$ cat config.mk
export PLATFORM = asap7
export DESIGN_NAME = seq_div_ctrl_flat
export DESIGN_NICKNAME = d
export VERILOG_FILES = /design/src/rtl/seq_div_ctrl_if.sv /design/src/rtl/seq_div_ctrl.sv /design/src/flat_wrapper.sv
export SDC_FILE = /design/constraint.sdc
export NUM_CORES = 1
export LEC_CHECK = 0
export ABC_AREA = 1
export BUFFER_PORTS_ARGS = -buffer_cell BUFx4_ASAP7_75t_R
export CORE_UTILIZATION = 61
export CORNER = BC
export CTS_BUF_LIST = BUFx8_ASAP7_75t_R
export DETAILED_ROUTE_END_ITERATION = 10
export GPL_ROUTABILITY_DRIVEN = 0
export PLACE_DENSITY = 0.95
export SETUP_SLACK_MARGIN = 20.0
export SYNTH_ARGS = -nofsm -noshare
export SYNTH_HDL_FRONTEND = slang
export SYNTH_SLANG_ARGS = --single-unit
export TNS_END_PERCENT = 1
$ cat constraint.sdc
# times in ps, capacitances in fF
create_clock -name clk -period 520 [get_ports clk]
set_input_delay 52 -clock clk [delete_from_list [all_inputs] [get_ports clk]]
set_output_delay 52 -clock clk [all_outputs]
set_load 10 [all_outputs]
$ cat src/rtl/seq_div_ctrl_if.sv
// Requester handshake and shared add/sub datapath signals for the sequential divider.
// slave = divider controller, master = requester plus the attached add/sub unit.
interface seq_div_ctrl_if #(
    parameter int unsigned WIDTH = 4
);
    // requester side
    logic             start;
    logic [WIDTH-1:0] dividend;
    logic [WIDTH-1:0] divisor;
    logic             busy;
    logic             done;
    logic [WIDTH-1:0] quotient;
    logic [WIDTH-1:0] remainder;
    logic             div_by_zero;

    // add/sub datapath side
    logic [WIDTH-1:0] as_a;
    logic [WIDTH-1:0] as_b;
    logic             as_ctrl;
    logic [WIDTH-1:0] as_s;
    logic             as_cout;

    modport slave (
        input  start, dividend, divisor, as_s, as_cout,
        output busy, done, quotient, remainder, div_by_zero,
        output as_a, as_b, as_ctrl
    );

    modport master (
        output start, dividend, divisor, as_s, as_cout,
        input  busy, done, quotient, remainder, div_by_zero,
        input  as_a, as_b, as_ctrl
    );
endinterface

$ cat src/rtl/seq_div_ctrl.sv
// Restoring divider controller: one trial subtraction per cycle on an external add/sub unit.
// Produces quotient/remainder after WIDTH iterations; divisor 0 short-circuits to DONE.
module seq_div_ctrl #(
    parameter int unsigned WIDTH = 4
) (
    input  logic               clk,
    input  logic               rst,
    seq_div_ctrl_if.slave      bus
);
    localparam int unsigned CW = $clog2(WIDTH);

    typedef enum logic [1:0] {
        S_IDLE = 2'd0,
        S_ITER = 2'd1,
        S_DONE = 2'd2
    } state_t;

    state_t           r_state;
    logic [WIDTH-1:0] r_rem;
    logic [WIDTH-1:0] r_quo;
    logic [WIDTH-1:0] r_dsr;
    logic [CW-1:0]    r_cnt;

    logic             r_busy;
    logic             r_done;
    logic [WIDTH-1:0] r_quotient;
    logic [WIDTH-1:0] r_remainder;
    logic             r_div_by_zero;

    logic [WIDTH-1:0] w_trial;
    logic             w_msb;
    logic             w_accept;
    logic [WIDTH-1:0] w_rem_next;
    logic [WIDTH-1:0] w_quo_next;
    logic             w_last;

    // Shift next dividend bit into the partial remainder; a set msb means the
    // shifted value already exceeds any WIDTH-bit divisor, so the subtraction is taken.
    assign w_trial    = {r_rem[WIDTH-2:0], r_quo[WIDTH-1]};
    assign w_msb      = r_rem[WIDTH-1];
    assign w_accept   = bus.as_cout | w_msb;
    assign w_rem_next = w_accept ? bus.as_s : w_trial;
    assign w_quo_next = {r_quo[WIDTH-2:0], w_accept};
    assign w_last     = (r_cnt == CW'(WIDTH - 1));

    // Add/sub operands come from registered state only.
    always_comb begin
        bus.as_a    = '0;
        bus.as_b    = '0;
        bus.as_ctrl = 1'b0;
        if (r_state == S_ITER) begin
            bus.as_a    = w_trial;
            bus.as_b    = r_dsr;
            bus.as_ctrl = 1'b1;
        end
    end

    // Control FSM with registered handshake and result outputs.
    always_ff @(posedge clk) begin
        if (rst) begin
            r_state       <= S_IDLE;
            r_rem         <= '0;
            r_quo         <= '0;
            r_dsr         <= '0;
            r_cnt         <= '0;
            r_busy        <= 1'b0;
            r_done        <= 1'b0;
            r_quotient    <= '0;
            r_remainder   <= '0;
            r_div_by_zero <= 1'b0;
        end else begin
            r_done <= 1'b0;
            unique case (r_state)
                S_IDLE: begin
                    if (bus.start) begin
                        if (bus.divisor == '0) begin
                            r_quotient    <= '1;
                            r_remainder   <= bus.dividend;
                            r_div_by_zero <= 1'b1;
                            r_done        <= 1'b1;
                            r_busy        <= 1'b1;
                            r_state       <= S_DONE;
                        end else begin
                            r_rem   <= '0;
                            r_quo   <= bus.dividend;
                            r_dsr   <= bus.divisor;
                            r_cnt   <= '0;
                            r_busy  <= 1'b1;
                            r_state <= S_ITER;
                        end
                    end
                end
                S_ITER: begin
                    r_rem <= w_rem_next;
                    r_quo <= w_quo_next;
                    r_cnt <= r_cnt + CW'(1);
                    if (w_last) begin
                        r_quotient    <= w_quo_next;
                        r_remainder   <= w_rem_next;
                        r_div_by_zero <= 1'b0;
                        r_done        <= 1'b1;
                        r_state       <= S_DONE;
                    end
                end
                S_DONE: begin
                    r_busy  <= 1'b0;
                    r_state <= S_IDLE;
                end
                default: begin
                    r_busy  <= 1'b0;
                    r_state <= S_IDLE;
                end
            endcase
        end
    end

    assign bus.busy        = r_busy;
    assign bus.done        = r_done;
    assign bus.quotient    = r_quotient;
    assign bus.remainder   = r_remainder;
    assign bus.div_by_zero = r_div_by_zero;
endmodule

$ cat src/flat_wrapper.sv
// flat-port wrapper written by rule: the top's interface ports become plain ports
module seq_div_ctrl_flat 
#(
    parameter int unsigned WIDTH = 4
)
  (clk, rst, bus_start, bus_dividend, bus_divisor, bus_as_s, bus_as_cout, bus_busy, bus_done, bus_quotient, bus_remainder, bus_div_by_zero, bus_as_a, bus_as_b, bus_as_ctrl);
  seq_div_ctrl_if #(.WIDTH(WIDTH)) bus_i ();
  input  logic clk;
  input  logic rst;
  input wire logic [$bits(bus_i.start)-1:0] bus_start;
  input wire logic [$bits(bus_i.dividend)-1:0] bus_dividend;
  input wire logic [$bits(bus_i.divisor)-1:0] bus_divisor;
  input wire logic [$bits(bus_i.as_s)-1:0] bus_as_s;
  input wire logic [$bits(bus_i.as_cout)-1:0] bus_as_cout;
  output wire logic [$bits(bus_i.busy)-1:0] bus_busy;
  output wire logic [$bits(bus_i.done)-1:0] bus_done;
  output wire logic [$bits(bus_i.quotient)-1:0] bus_quotient;
  output wire logic [$bits(bus_i.remainder)-1:0] bus_remainder;
  output wire logic [$bits(bus_i.div_by_zero)-1:0] bus_div_by_zero;
  output wire logic [$bits(bus_i.as_a)-1:0] bus_as_a;
  output wire logic [$bits(bus_i.as_b)-1:0] bus_as_b;
  output wire logic [$bits(bus_i.as_ctrl)-1:0] bus_as_ctrl;
  assign bus_i.start = bus_start;
  assign bus_i.dividend = bus_dividend;
  assign bus_i.divisor = bus_divisor;
  assign bus_i.as_s = bus_as_s;
  assign bus_i.as_cout = bus_as_cout;
  assign bus_busy = bus_i.busy;
  assign bus_done = bus_i.done;
  assign bus_quotient = bus_i.quotient;
  assign bus_remainder = bus_i.remainder;
  assign bus_div_by_zero = bus_i.div_by_zero;
  assign bus_as_a = bus_i.as_a;
  assign bus_as_b = bus_i.as_b;
  assign bus_as_ctrl = bus_i.as_ctrl;
  seq_div_ctrl #(.WIDTH(WIDTH)) u_core (.clk(clk), .rst(rst), .bus(bus_i));
endmodule
=== Word level (Yosys, flattened, before mapping) ===
Index checks and enable logic that the tools add are counted.

* Register bits after elaboration: 27
* Input bits: 16
* Output and inout bits: 20
* Logic and storage cells: 63

* $add $sub $neg: 1
* Eq/ne operators: 6
* Mux-type cells: 35
* Bitwise operators: 3
* Reduce and logical (&&, ||, !) cells: 8

{| class="wikitable"
|+ Operators with widths
! kind !! number
|-
| 2-to-1 mux 4 bit || 13
|-
| case mux 4 bit (2 select lines) || 4
|-
| 2-to-1 mux 2 bit || 5
|-
| 2-to-1 mux 1 bit || 8
|-
| case mux 2 bit (2 select lines) || 2
|-
| case mux 1 bit (2 select lines) || 3
|-
| AND reduction 3 bit || 2
|-
| logical NOT 4 bit || 1
|-
| != test 2 x 1 -> 1 bit (second input constant) || 2
|-
| != test 2 bit (second input constant) || 2
|-
| AND reduction 2 bit || 2
|-
| AND reduction 4 bit || 1
|-
| adder 2 x 1 -> 2 bit (second input constant) || 1
|-
| equality test 2 x 1 -> 1 bit (second input constant) || 1
|-
| equality test 2 bit (second input constant) || 1
|-
| logical NOT 2 bit || 1
|-
| NOT 1 bit || 2
|-
| nonzero test 2 bit || 1
|-
| OR 1 bit || 1
|}

=== Logic depth before layout (Yosys ltp) ===
Gate-level depths: netlist (run 1).

* Depth in word-level cells: 4
* Mapped depth: 8
* Mapped depth without buffers: 8

=== Worst setup path after synthesis (run 1) ===
No wires, ideal clock.

* Path type: register to output
* Start point: register u_core.r_state[1]
* End point: output port bus_as_a[1]
* Data arrival time: 148.3 ps
* Slack: 319.7 ps
* Stages on the path, launching flop included: 5
* Buffers on the path: 1
* Cells stage by stage: DFFHQNx1 INVx2 NOR2x2 BUFx2 AND2x2

* Word-level cells in the longest chain between the ends: 2

{| class="wikitable"
|+ RTL lines
! item !! line !! RTL
|-
| start, declared || seq_div_ctrl.sv:18 || <nowiki>state_t r_state;</nowiki>
|-
| start signal, assigned || seq_div_ctrl.sv:61 || <nowiki>r_state <= S_IDLE;</nowiki>
|-
| start signal, assigned || seq_div_ctrl.sv:82 || <nowiki>r_state <= S_DONE;</nowiki>
|-
| start signal, assigned || seq_div_ctrl.sv:89 || <nowiki>r_state <= S_ITER;</nowiki>
|-
| equality test 2 x 1 -> 1 bit || seq_div_ctrl.sv:51 || <nowiki>if (r_state == S_ITER) begin</nowiki>
|-
| 2-to-1 mux 4 bit || seq_div_ctrl.sv:51 ||
|-
| end, declared || flat_wrapper.sv:20 || <nowiki>output wire logic [$bits(bus_i.as_a)-1:0] bus_as_a;</nowiki>
|}

Every way passes these cells.

=== Worst setup path after layout (run 1) ===
* Start point: register u_core.r_state[1]
* End point: output port bus_as_b[3]

* Word-level cells in the longest chain between the ends: 2

{| class="wikitable"
|+ RTL lines
! item !! line !! RTL
|-
| equality test 2 x 1 -> 1 bit || seq_div_ctrl.sv:51 ||
|-
| 2-to-1 mux 4 bit || seq_div_ctrl.sv:51 ||
|-
| end, declared || flat_wrapper.sv:21 || <nowiki>output wire logic [$bits(bus_i.as_b)-1:0] bus_as_b;</nowiki>
|}

Every way passes these cells.

==> results_dict.tcl, run 1 <==
set metrics [dict create \
    synth_cell_type_count 16 \
    crit_arrival_ps 208 \
    fin_worst_skew_ps 1.43 \
    start_kind "flip-flop" \
    min_period_ps 260 \
    cts-htree-levels 1 \
    finalWirelength_um 361 \
    ios 36 \
    crit_start "u_core.r_state[1]$_SDFFE_PP0P_" \
    finalCritPeriodShare_pct 50.0 \
    numCtsBuffers 3 \
    rsz0062_at_grt "no" \
    vias_per_cell 5.93 \
    clk_transition_reported_paths_ps 13 \
    synth_nets 191 \
    yosysMostFrequentCell "DFFHQNx1" \
    worst_pin_slew_ps 99.9 \
    reg2reg_setup_slack_ps 292 \
    maxCapViolCount 0 \
    clock_latency_ps 35 \
    grt_max_degree 17 \
    grt_overflow 0 \
    synth_cells 175 \
    grt_pass1_vias 1494 \
    core.rowCount 21 \
    yosys_warnings 1 \
    synth-main-ff-cell "DFFHQNx1" \
    worst-r2r-cell-count 8 \
    core-area_sq_um 33.1 \
    hold_viol 0 \
    fin_util_pct 78.6 \
    setup_viol 0 \
    post_cts_resized 0 \
    critPathCaptureType "output port" \
    status "finished, final reports clean" \
    areaGrowthSynthToFinish_pct 22.9 \
    synth-seq-cells 27 \
    slew_headroom_pct 68.8 \
    cts_sinks 27 \
    cts-root-buf "BUFx8" \
    max_clock_freq_mhz 3850 \
    postCtsHoldBufs 0 \
    synth.area.top_cells "DFFHQNx1 37%, AOI21x1 12%, OAI21x1 12%" \
    cts_tree "done" \
    vias 1477 \
    criticalPathCategory "reg2out" \
    globalRouteTotalUtil_pct 8.14 \
    syn_area_sq_um 21.1 \
    place_area_sq_um 25.4 \
    wl_per_cell_um 1.45 \
    critPathMaxFanout 14 \
    first_iter_violations 13 \
    finalMaxSlewViolations 0 \
    synth.top_cells.by_count "27 x DFFHQNx1, 26 x INVx1, 24 x NAND2x1" \
    ir_drop_mv 4.63 \
    synth_area_per_cell_sq_um 0.121 \
    dieWidth_um 7.89 \
    hp-class "reg2reg" \
    hold_start "u_core.bus.quotient[2]$_SDFFE_PP0P_" \
    r2r-end "u_core.bus.remainder[3]$_SDFFE_PP0P_" \
    drive_gt1_share_pct 28.0 \
    pre_cts_slack_ps 287 \
    hpwl_um 297 \
    nNetsFinal 224 \
    required_ps 468 \
    die_h_um 7.89 \
    r2r_start "u_core.r_state[1]$_SDFFE_PP0P_" \
    synth_top_area_cell "DFFHQNx1" \
    portBuffers 35 \
    first_pass_iters 2 \
    detail-route-antenna-nets 0 \
    synth_top_area_share_pct 37.2 \
    worst_slack_ps 260 \
    cellPowerDensity_nw_per_um2 7120 \
    grt_pass1_wl_um 633 \
    tns_ps 0 \
    die_area_sq_um 62.2 \
    ys_seq_area_share_pct 37.2 \
    async_flop_share_pct 0 \
    drc 0 \
    initial_core_util_pct 63.9 \
    p_leak_uw 0.0155 \
    clockBufferDepth 2 \
    design_area_sq_um 26.0 \
    postCtsSetupRepairBufs 0 \
    diodes 0 \
    crit_path_end "bus_as_b[3]" \
]
==> cells in the final DEF (no fill, tap or decap) <==
master	count
AND2x2	10
OAI21x1	21
NAND2x1	24
BUFx8	3
NAND3x1	2
INVx2	3
AOI21x1	22
BUFx4	35
AO21x1	6
NOR2x1	18
INVx1	27
OA21x2	4
NAND2x2	2
AND3x1	2
DFFHQNx1	27
NOR2x2	1
==> flip-flops by register name, indices dropped and copies added (netlist names) <==
register and cells:
u_core.bus.busy 1, u_core.r_rem 4, u_core.bus.div_by_zero 1, u_core.bus.done 1, u_core.r_state 2, u_core.bus.remainder 4
u_core.r_dsr 4, u_core.r_cnt 2, u_core.r_quo 4, u_core.bus.quotient 4
==> critical path, stage by stage (launching register included) <==
cell and delay, ps:
DFFHQNx1 50, INVx2 15, NOR2x2 25, INVx2 39
NOR2x1 13, BUFx4 27
==> area by class of cell <==
type                       instances  area [sq um]
clock buffer                       3         0.525
sequential                        27          7.87
fill                             175          7.09
multi-input combinational        112          11.4
clock inverter                     1        0.0437
tap                               42          1.22
inverter                          29          1.31
timing repair buffer              35          3.57
==> per-stage QoR <==
step           power [uW]  cells  hold slack, ps
5_1_grt               190    249            36.1
3_5_place_dp          137    245            36.6
2_1_floorplan         128    175            35.1
3_3_place_gp          137    245            36.1
4_1_cts               186    249            36.8
6_report              185    249            36.7
==> where the power goes <==
group	internal (uW)	leakage [uW]	total [uW]	switching (uW)
sequential	84.4	0.00440	88.5	4.10
combinational	16.9	0.0107	46.2	29.3
clock	26.8	0.000473	50.4	23.6
total	128	0.0155	185	57.1
==> worst min path at each step <==
stage | end | slack (ps) | cells after the start
6_report | u_core.bus.quotient[2]$_SDFFE_PP0P_ | 37 | 1
5_1_grt | u_core.r_dsr[0]$_SDFFE_PP0P_ | 36 | 3
4_1_cts | u_core.bus.quotient[2]$_SDFFE_PP0P_ | 37 | 1
3_5_place_dp | u_core.bus.quotient[2]$_SDFFE_PP0P_ | 37 | 1
3_3_place_gp | u_core.bus.quotient[1]$_SDFFE_PP0P_ | 36 | 1
2_1_floorplan | u_core.bus.quotient[1]$_SDFFE_PP0P_ | 35 | 1
==> metal layers <==
layer	wire length [um]	up-vias	GRT usage [%]
M1	-	609	-
M2	120	770	16.2
M3	182	70	16.8
M4	32	28	3.06
M5	25	0	3.89
M6	0	0	0
M7	0	-	0
==> logic make-up (layout without fill, tap and decap cells) <==
logic type             count (synthesis)  count (layout)  share of synthesized area [%]
AOI/OAI and AO/OA                     53              53                           28.1
buffers and inverters                 36              68                           8.69
DFF                                   27              27                           37.2
and+or+nand+nor                       59              59                           25.9
(Power assumes the default switching activity.)
==> run 2, diff against run 1 <==
Settings changed: ABC_AREA 1 to 0, CORE_UTILIZATION 61 to 56, PLACE_DENSITY 0.95 to 0.89.
Clock period 520 ps to 241 ps, I/O delays scaled along.
==> run 2 against run 1 <==
Net effect: global-route usage is 0.33 points lower; synthesized cell count fell by 10%; combinational power grew 88%; power is 110% higher; wire length is 10% higher; setup slack got worse by 230 ps; final cell count is 6.4% lower; design area decreased by 2.1%; clock power grew 120%; via count up 1.1%; critical path type unchanged; largest cell class unchanged.
==> results_dict.tcl, run 2 <==
set metrics [dict create \
    cp_top_family "flip-flops" \
    cts-htree-levels 1 \
    vias 1493 \
    worst_slack_ps 31.0 \
    synth_cells 157 \
    clockBufferDepth 2 \
    maxCapViolCount 0 \
    p_leak_uw 0.0159 \
    vias_per_cell 6.41 \
    wl_per_cell_um 1.71 \
    min_period_ps 210 \
    setup_viol 0 \
    slew_headroom_pct 72.1 \
    criticalPathCategory "reg2out" \
    yosysMostFrequentCell "DFFHQNx1" \
    cellPowerDensity_nw_per_um2 15200 \
    core.rowCount 22 \
    synth.top_cells.by_count "27 x DFFHQNx1, 26 x INVx1, 17 x OA21x2" \
    start_kind "flip-flop" \
    clock_latency_ps 35 \
    p_comb_share_pct 22.5 \
    final_common_cell "BUFx4" \
    grt_overflow 0 \
    hp-class "in2reg" \
    postCtsHoldBufs 0 \
    dieWidth_um 8.08 \
    core-area_sq_um 35.9 \
    grt_pass1_wl_um 660 \
    die_area_sq_um 65.2 \
    p_int_uw 279 \
    rsz0062_at_grt "no" \
    post_cts_resized 0 \
    yosys_warnings 1 \
    path_buf_inv 2 \
    synth_area_per_cell_sq_um 0.132 \
    seq_power_share_pct 48.7 \
    areaGrowthSynthToFinish_pct 23.0 \
    first_iter_violations 23 \
    tns_ps 0 \
    drive_gt1_share_pct 44.4 \
    finalMaxSlewViolations 0 \
    r2r_start "u_core.r_state[1]$_SDFFE_PP0P_" \
    status "finished, final reports clean" \
    clk_transition_reported_paths_ps 14 \
    crit_slowest_cell "DFFHQNx1" \
    synth_cell_type_count 25 \
    postCtsSetupRepairBufs 0 \
    fin_worst_skew_ps 1.46 \
    numCtsBuffers 3 \
    synth_top_area_share_pct 38.1 \
    finalCritPeriodShare_pct 87.1 \
    synth_nets 173 \
    synth-seq-cells 27 \
    first_pass_iters 2 \
    portBuffers 35 \
    nNetsFinal 206 \
    crit_chain "NAND2x1 -> INVx2 -> BUFx4" \
    required_ps 217 \
    ios 36 \
    crit_arrival_ps 186 \
    power.switching_uw 107 \
    hpwl_um 320 \
    diodes 0 \
    critPathCaptureType "output port" \
    hold_viol 0 \
    cts_tree "done" \
    grt_pass1_vias 1461 \
    max_clock_freq_mhz 4760 \
    p_clk_share_pct 28.8 \
    synth.area.top_cells "DFFHQNx1 38%, OA31x2 8.5%, OA21x2 8.4%" \
    worst_pin_slew_ps 89.2 \
    critPathMaxFanout 9 \
    swShare_pct 27.7 \
    max_stage_delay_ps 59 \
    grt_max_degree 21 \
    drc 0 \
    globalRouteTotalUtil_pct 7.81 \
    ir_drop_mv 5.10 \
    synth-main-ff-cell "DFFHQNx1" \
    syn_area_sq_um 20.7 \
    crit_start "u_core.r_state[1]$_SDFFE_PP0P_" \
    die_h_um 8.08 \
    pre_cts_slack_ps 50.7 \
    initial_core_util_pct 57.5 \
    p_total_uw 386 \
    detail-route-antenna-nets 0 \
    cts-root-buf "BUFx8" \
    ys_seq_area_share_pct 38.1 \
    synth_top_area_cell "DFFHQNx1" \
    layout_common_cells "35 x BUFx4, 27 x DFFHQNx1, 26 x INVx1, 17 x OA21x2, 14 x AND3x1" \
    hold_start "rst" \
    async_flop_share_pct 0 \
    finalWirelength_um 398 \
    cts_sinks 27 \
]
## run 2: cell count changes in the layout (fill, tap and decap cells not counted), sizes merged, moves of 5 or more
cell / delta
OA21: +13
AND3: +12
OAI21: -21
AND2: -5
AO21: +5
AOI21: -17
NOR2: -11
OA31: +8
OA211: +7
NAND2: -20
## run 2: final cells by class
class	instances	area, sq um
clock inverter	1	0.0583
sequential	27	7.87
inverter	28	1.28
fill	188	10.5
timing repair buffer	37	3.81
multi-input combinational	93	10.6
tap	44	1.28
clock buffer	3	0.525
## run 2: cell families (layout without fill, tap and decap cells)
family                 after synthesis  in the layout  synth area share (%)
AO/OA/AOI/OAI                       55             55                  34.1
buffers and inverters               37             69                  10.6
flip-flops                          27             27                  38.1
AND/OR/NAND/NOR                     38             38                  17.2
## run 2: path summary, 6_finish.rpt
check / end / slack, ps / depth (start not counted)
worst min-delay path: u_core.r_cnt[1]$_SDFFE_PP0P_ / 6 / 2
worst max register to register: u_core.bus.quotient[0]$_SDFFE_PP0P_ / 56 / 3
worst max-delay path: bus_as_ctrl / 31 / 3
worst min register to register: u_core.bus.quotient[2]$_SDFFE_PP0P_ / 40 / 1
## run 2: worst register-to-register path, delay by kind of cell (launching register included)
family | cells | stage delay [ps]
AND/OR/NAND/NOR | 2 | 93
flip-flops | 1 | 61
AO/OA/AOI/OAI | 1 | 30
## run 2: per-layer routing
metal  up-vias  GRT usage, %  routed length [um]
M7           -             0                   0
M6           0             0                   0
M5           0          2.84                  15
M4          18          2.58                  37
M3          89          15.8                 196
M2         788          16.9                 149
M1         598             -                   -
## run 2: power groups by stage
stage	Sequential, uW	Combinational (uW)	Clock, uW
final	188	87.0	111
after CTS	188	86.9	111
after floorplan	192	68.7	0
after global placement	194	85.5	0
after global routing	189	89.8	115
after detailed placement	194	86.4	0
## run 2: stage by stage
step / instances / instance area, sq um / util, % / hold WS (ps)
6_report: 233 / 25.4 / 70.8 / 5.77
4_1_cts: 233 / 25.4 / 70.8 / 5.24
2_1_floorplan: 157 / 20.7 / - / 35.2
3_3_place_gp: 229 / 24.8 / 69.2 / 39.3
3_5_place_dp: 229 / 24.8 / 69.2 / 40.1
5_1_grt: 233 / 25.4 / 70.8 / 5.08
==> run 3, diff against run 2 <==
Settings changed: CORE_UTILIZATION 56 to 60, HOLD_SLACK_MARGIN set to 12.0, PLACE_DENSITY 0.89 to 0.94.
Clock period 241 ps to 243 ps, I/O delays scaled along.
==> run 3 against run 2 <==
Net effect: clock skew increased by 0.52 ps; worst hold slack improved by 8.2 ps; sequential share of layout area decreased by 0.26 points; global-route usage increased by 0.96 points; largest cell class unchanged.
==> results_dict.tcl, run 3 (same netlist as run 2, synthesis figures left out) <==
set metrics [dict create \
    status "finished, final reports clean" \
    hpwl_um 327 \
    nNetsFinal 210 \
    dieWidth_um 7.87 \
    areaGrowthSynthToFinish_pct 24.3 \
    wl_per_cell_um 1.78 \
    die_h_um 7.87 \
    core.rowCount 21 \
    grt_pass1_vias 1471 \
    tns_ps 0 \
    rsz0062_at_grt "no" \
    placed_cells 228 \
    finalMaxSlewViolations 0 \
    hold_start "bus_divisor[2]" \
    r2r_start "u_core.r_cnt[0]$_SDFFE_PP0P_" \
    p_int_uw 279 \
    finalCritPeriodShare_pct 85.6 \
    die_area_sq_um 61.9 \
    design_area_sq_um 25.7 \
    critPathCaptureType "output port" \
    min_period_ps 208 \
    cts-root-buf "BUFx8" \
    place_area_sq_um 24.8 \
    crit_arrival_ps 184 \
    drc 0 \
    p_leak_uw 0.0163 \
    max_clock_freq_mhz 4810 \
    hold_depth 2 \
    worst-r2r-cell-count 4 \
    vias_per_cell 6.57 \
    p_clk_share_pct 29.8 \
    reg2reg_setup_slack_ps 60 \
    clock_latency_ps 36 \
    cts_tree "done" \
    hp-class "in2reg" \
    cellPowerDensity_nw_per_um2 15200 \
    power.switching_uw 111 \
    fin_util_pct 77.7 \
    first_iter_violations 14 \
    required_ps 219 \
    layout_common_cells "35 x BUFx4, 26 x INVx1, 26 x DFFHQNx1, 17 x OA21x2, 14 x AND3x1" \
    grt_pass1_wl_um 666 \
    vias 1544 \
    maxCapViolCount 0 \
    numCtsBuffers 3 \
    core-area_sq_um 33.1 \
    ir_drop_mv 12.4 \
    clk_transition_reported_paths_ps 15 \
    final_common_cell "BUFx4" \
    slew_headroom_pct 72.5 \
    ios 36 \
    holdWs_ps 14.0 \
    portBuffers 35 \
    finalWirelength_um 419 \
    seq_power_share_pct 47.8 \
    initial_core_util_pct 62.5 \
    hold_viol 0 \
    cts-htree-levels 1 \
    hold_end "u_core.r_dsr[2]$_SDFFE_PP0P_" \
    clockBufferDepth 2 \
    cts_sinks 27 \
    first_pass_iters 3 \
    drive_gt1_share_pct 46.1 \
    r2r-end "u_core.bus.quotient[0]$_SDFFE_PP0P_" \
    critPathMaxFanout 9 \
    stdcell_count 235 \
    criticalPathCategory "reg2out" \
    start_kind "flip-flop" \
    worst_pin_slew_ps 88.0 \
    swShare_pct 28.5 \
    grt_max_degree 21 \
    grt_overflow 0 \
    globalRouteTotalUtil_pct 8.77 \
    fin_worst_skew_ps 1.98 \
    p_comb_share_pct 22.4 \
    detail-route-antenna-nets 0 \
    setup_viol 0 \
    diodes 0 \
]
[run 3: cell types whose count changed in the layout (fill, tap and decap cells not counted), sizes merged]
cell	previous run	this run
BUF	40	44
[run 3: through the flow]
stage | power [uW] | setup WS (ps)
after floorplan | 259 | 78.3
after global placement | 276 | 57.3
after detailed placement | 278 | 52.7
after CTS | 389 | 20.2
after global routing | 398 | 29.5
final | 390 | 35.1
[run 3: routing by layer]
metal | routed length (um) | part of all wire [%] | GRT usage (%) | up-vias
M1 | - | - | - | 606
M2 | 135 | 32 | 17.0 | 806
M3 | 227 | 54 | 19.9 | 108
M4 | 37 | 8.8 | 2.50 | 24
M5 | 18 | 4.3 | 3.03 | 0
M6 | 0 | 0 | 0 | 0
M7 | 0 | 0 | 0 | -
[run 3: final cells by class]
| class | instances | area (sq um) |
|---|---|---|
| inverter | 28 | 1.28 |
| clock buffer | 3 | 0.525 |
| multi-input combinational | 93 | 10.6 |
| sequential | 27 | 7.89 |
| tap | 42 | 1.22 |
| clock inverter | 1 | 0.0875 |
| fill | 156 | 7.38 |
| timing repair buffer | 41 | 4.08 |
[run 3: power groups by stage]
stage,Clock [uW],Sequential (uW),Combinational (uW)
after floorplan,0,191,68.2
after global routing,121,187,90.0
after global placement,0,192,84.7
after detailed placement,0,192,85.6
final,116,186,87.4
after CTS,116,187,86.7
[run 3: worst max-delay path by stage]
stage                              startpoint                                   to  cells after the start
3_5_place_dp   u_core.r_state[1]$_SDFFE_PP0P_  u_core.bus.quotient[0]$_SDFFE_PP0P_                      3
3_3_place_gp   u_core.r_state[1]$_SDFFE_PP0P_  u_core.bus.quotient[0]$_SDFFE_PP0P_                      3
4_1_cts        u_core.r_state[1]$_SDFFE_PP0P_                          bus_as_ctrl                      4
5_1_grt        u_core.r_state[1]$_SDFFE_PP0P_                          bus_as_ctrl                      4
6_report       u_core.r_state[1]$_SDFFE_PP0P_                          bus_as_ctrl                      4
2_1_floorplan  u_core.r_state[1]$_SDFFE_PP0P_                          bus_as_a[0]                      4
[run 3: what timing repair did]
action                                  in CTS  in global routing
endpoints found under the setup margin       0                  1
setup buffers                                0                  2
endpoints found under the hold margin        7                  0
gates resized for setup                      0                  1
hold buffers                                 1                  0
[run 3: critical path: stages, from the launching register on]
cell and delay [ps]:
DFFHQNx2 50, BUFx3 22, NAND2x1 22, INVx2 19, BUFx4 32
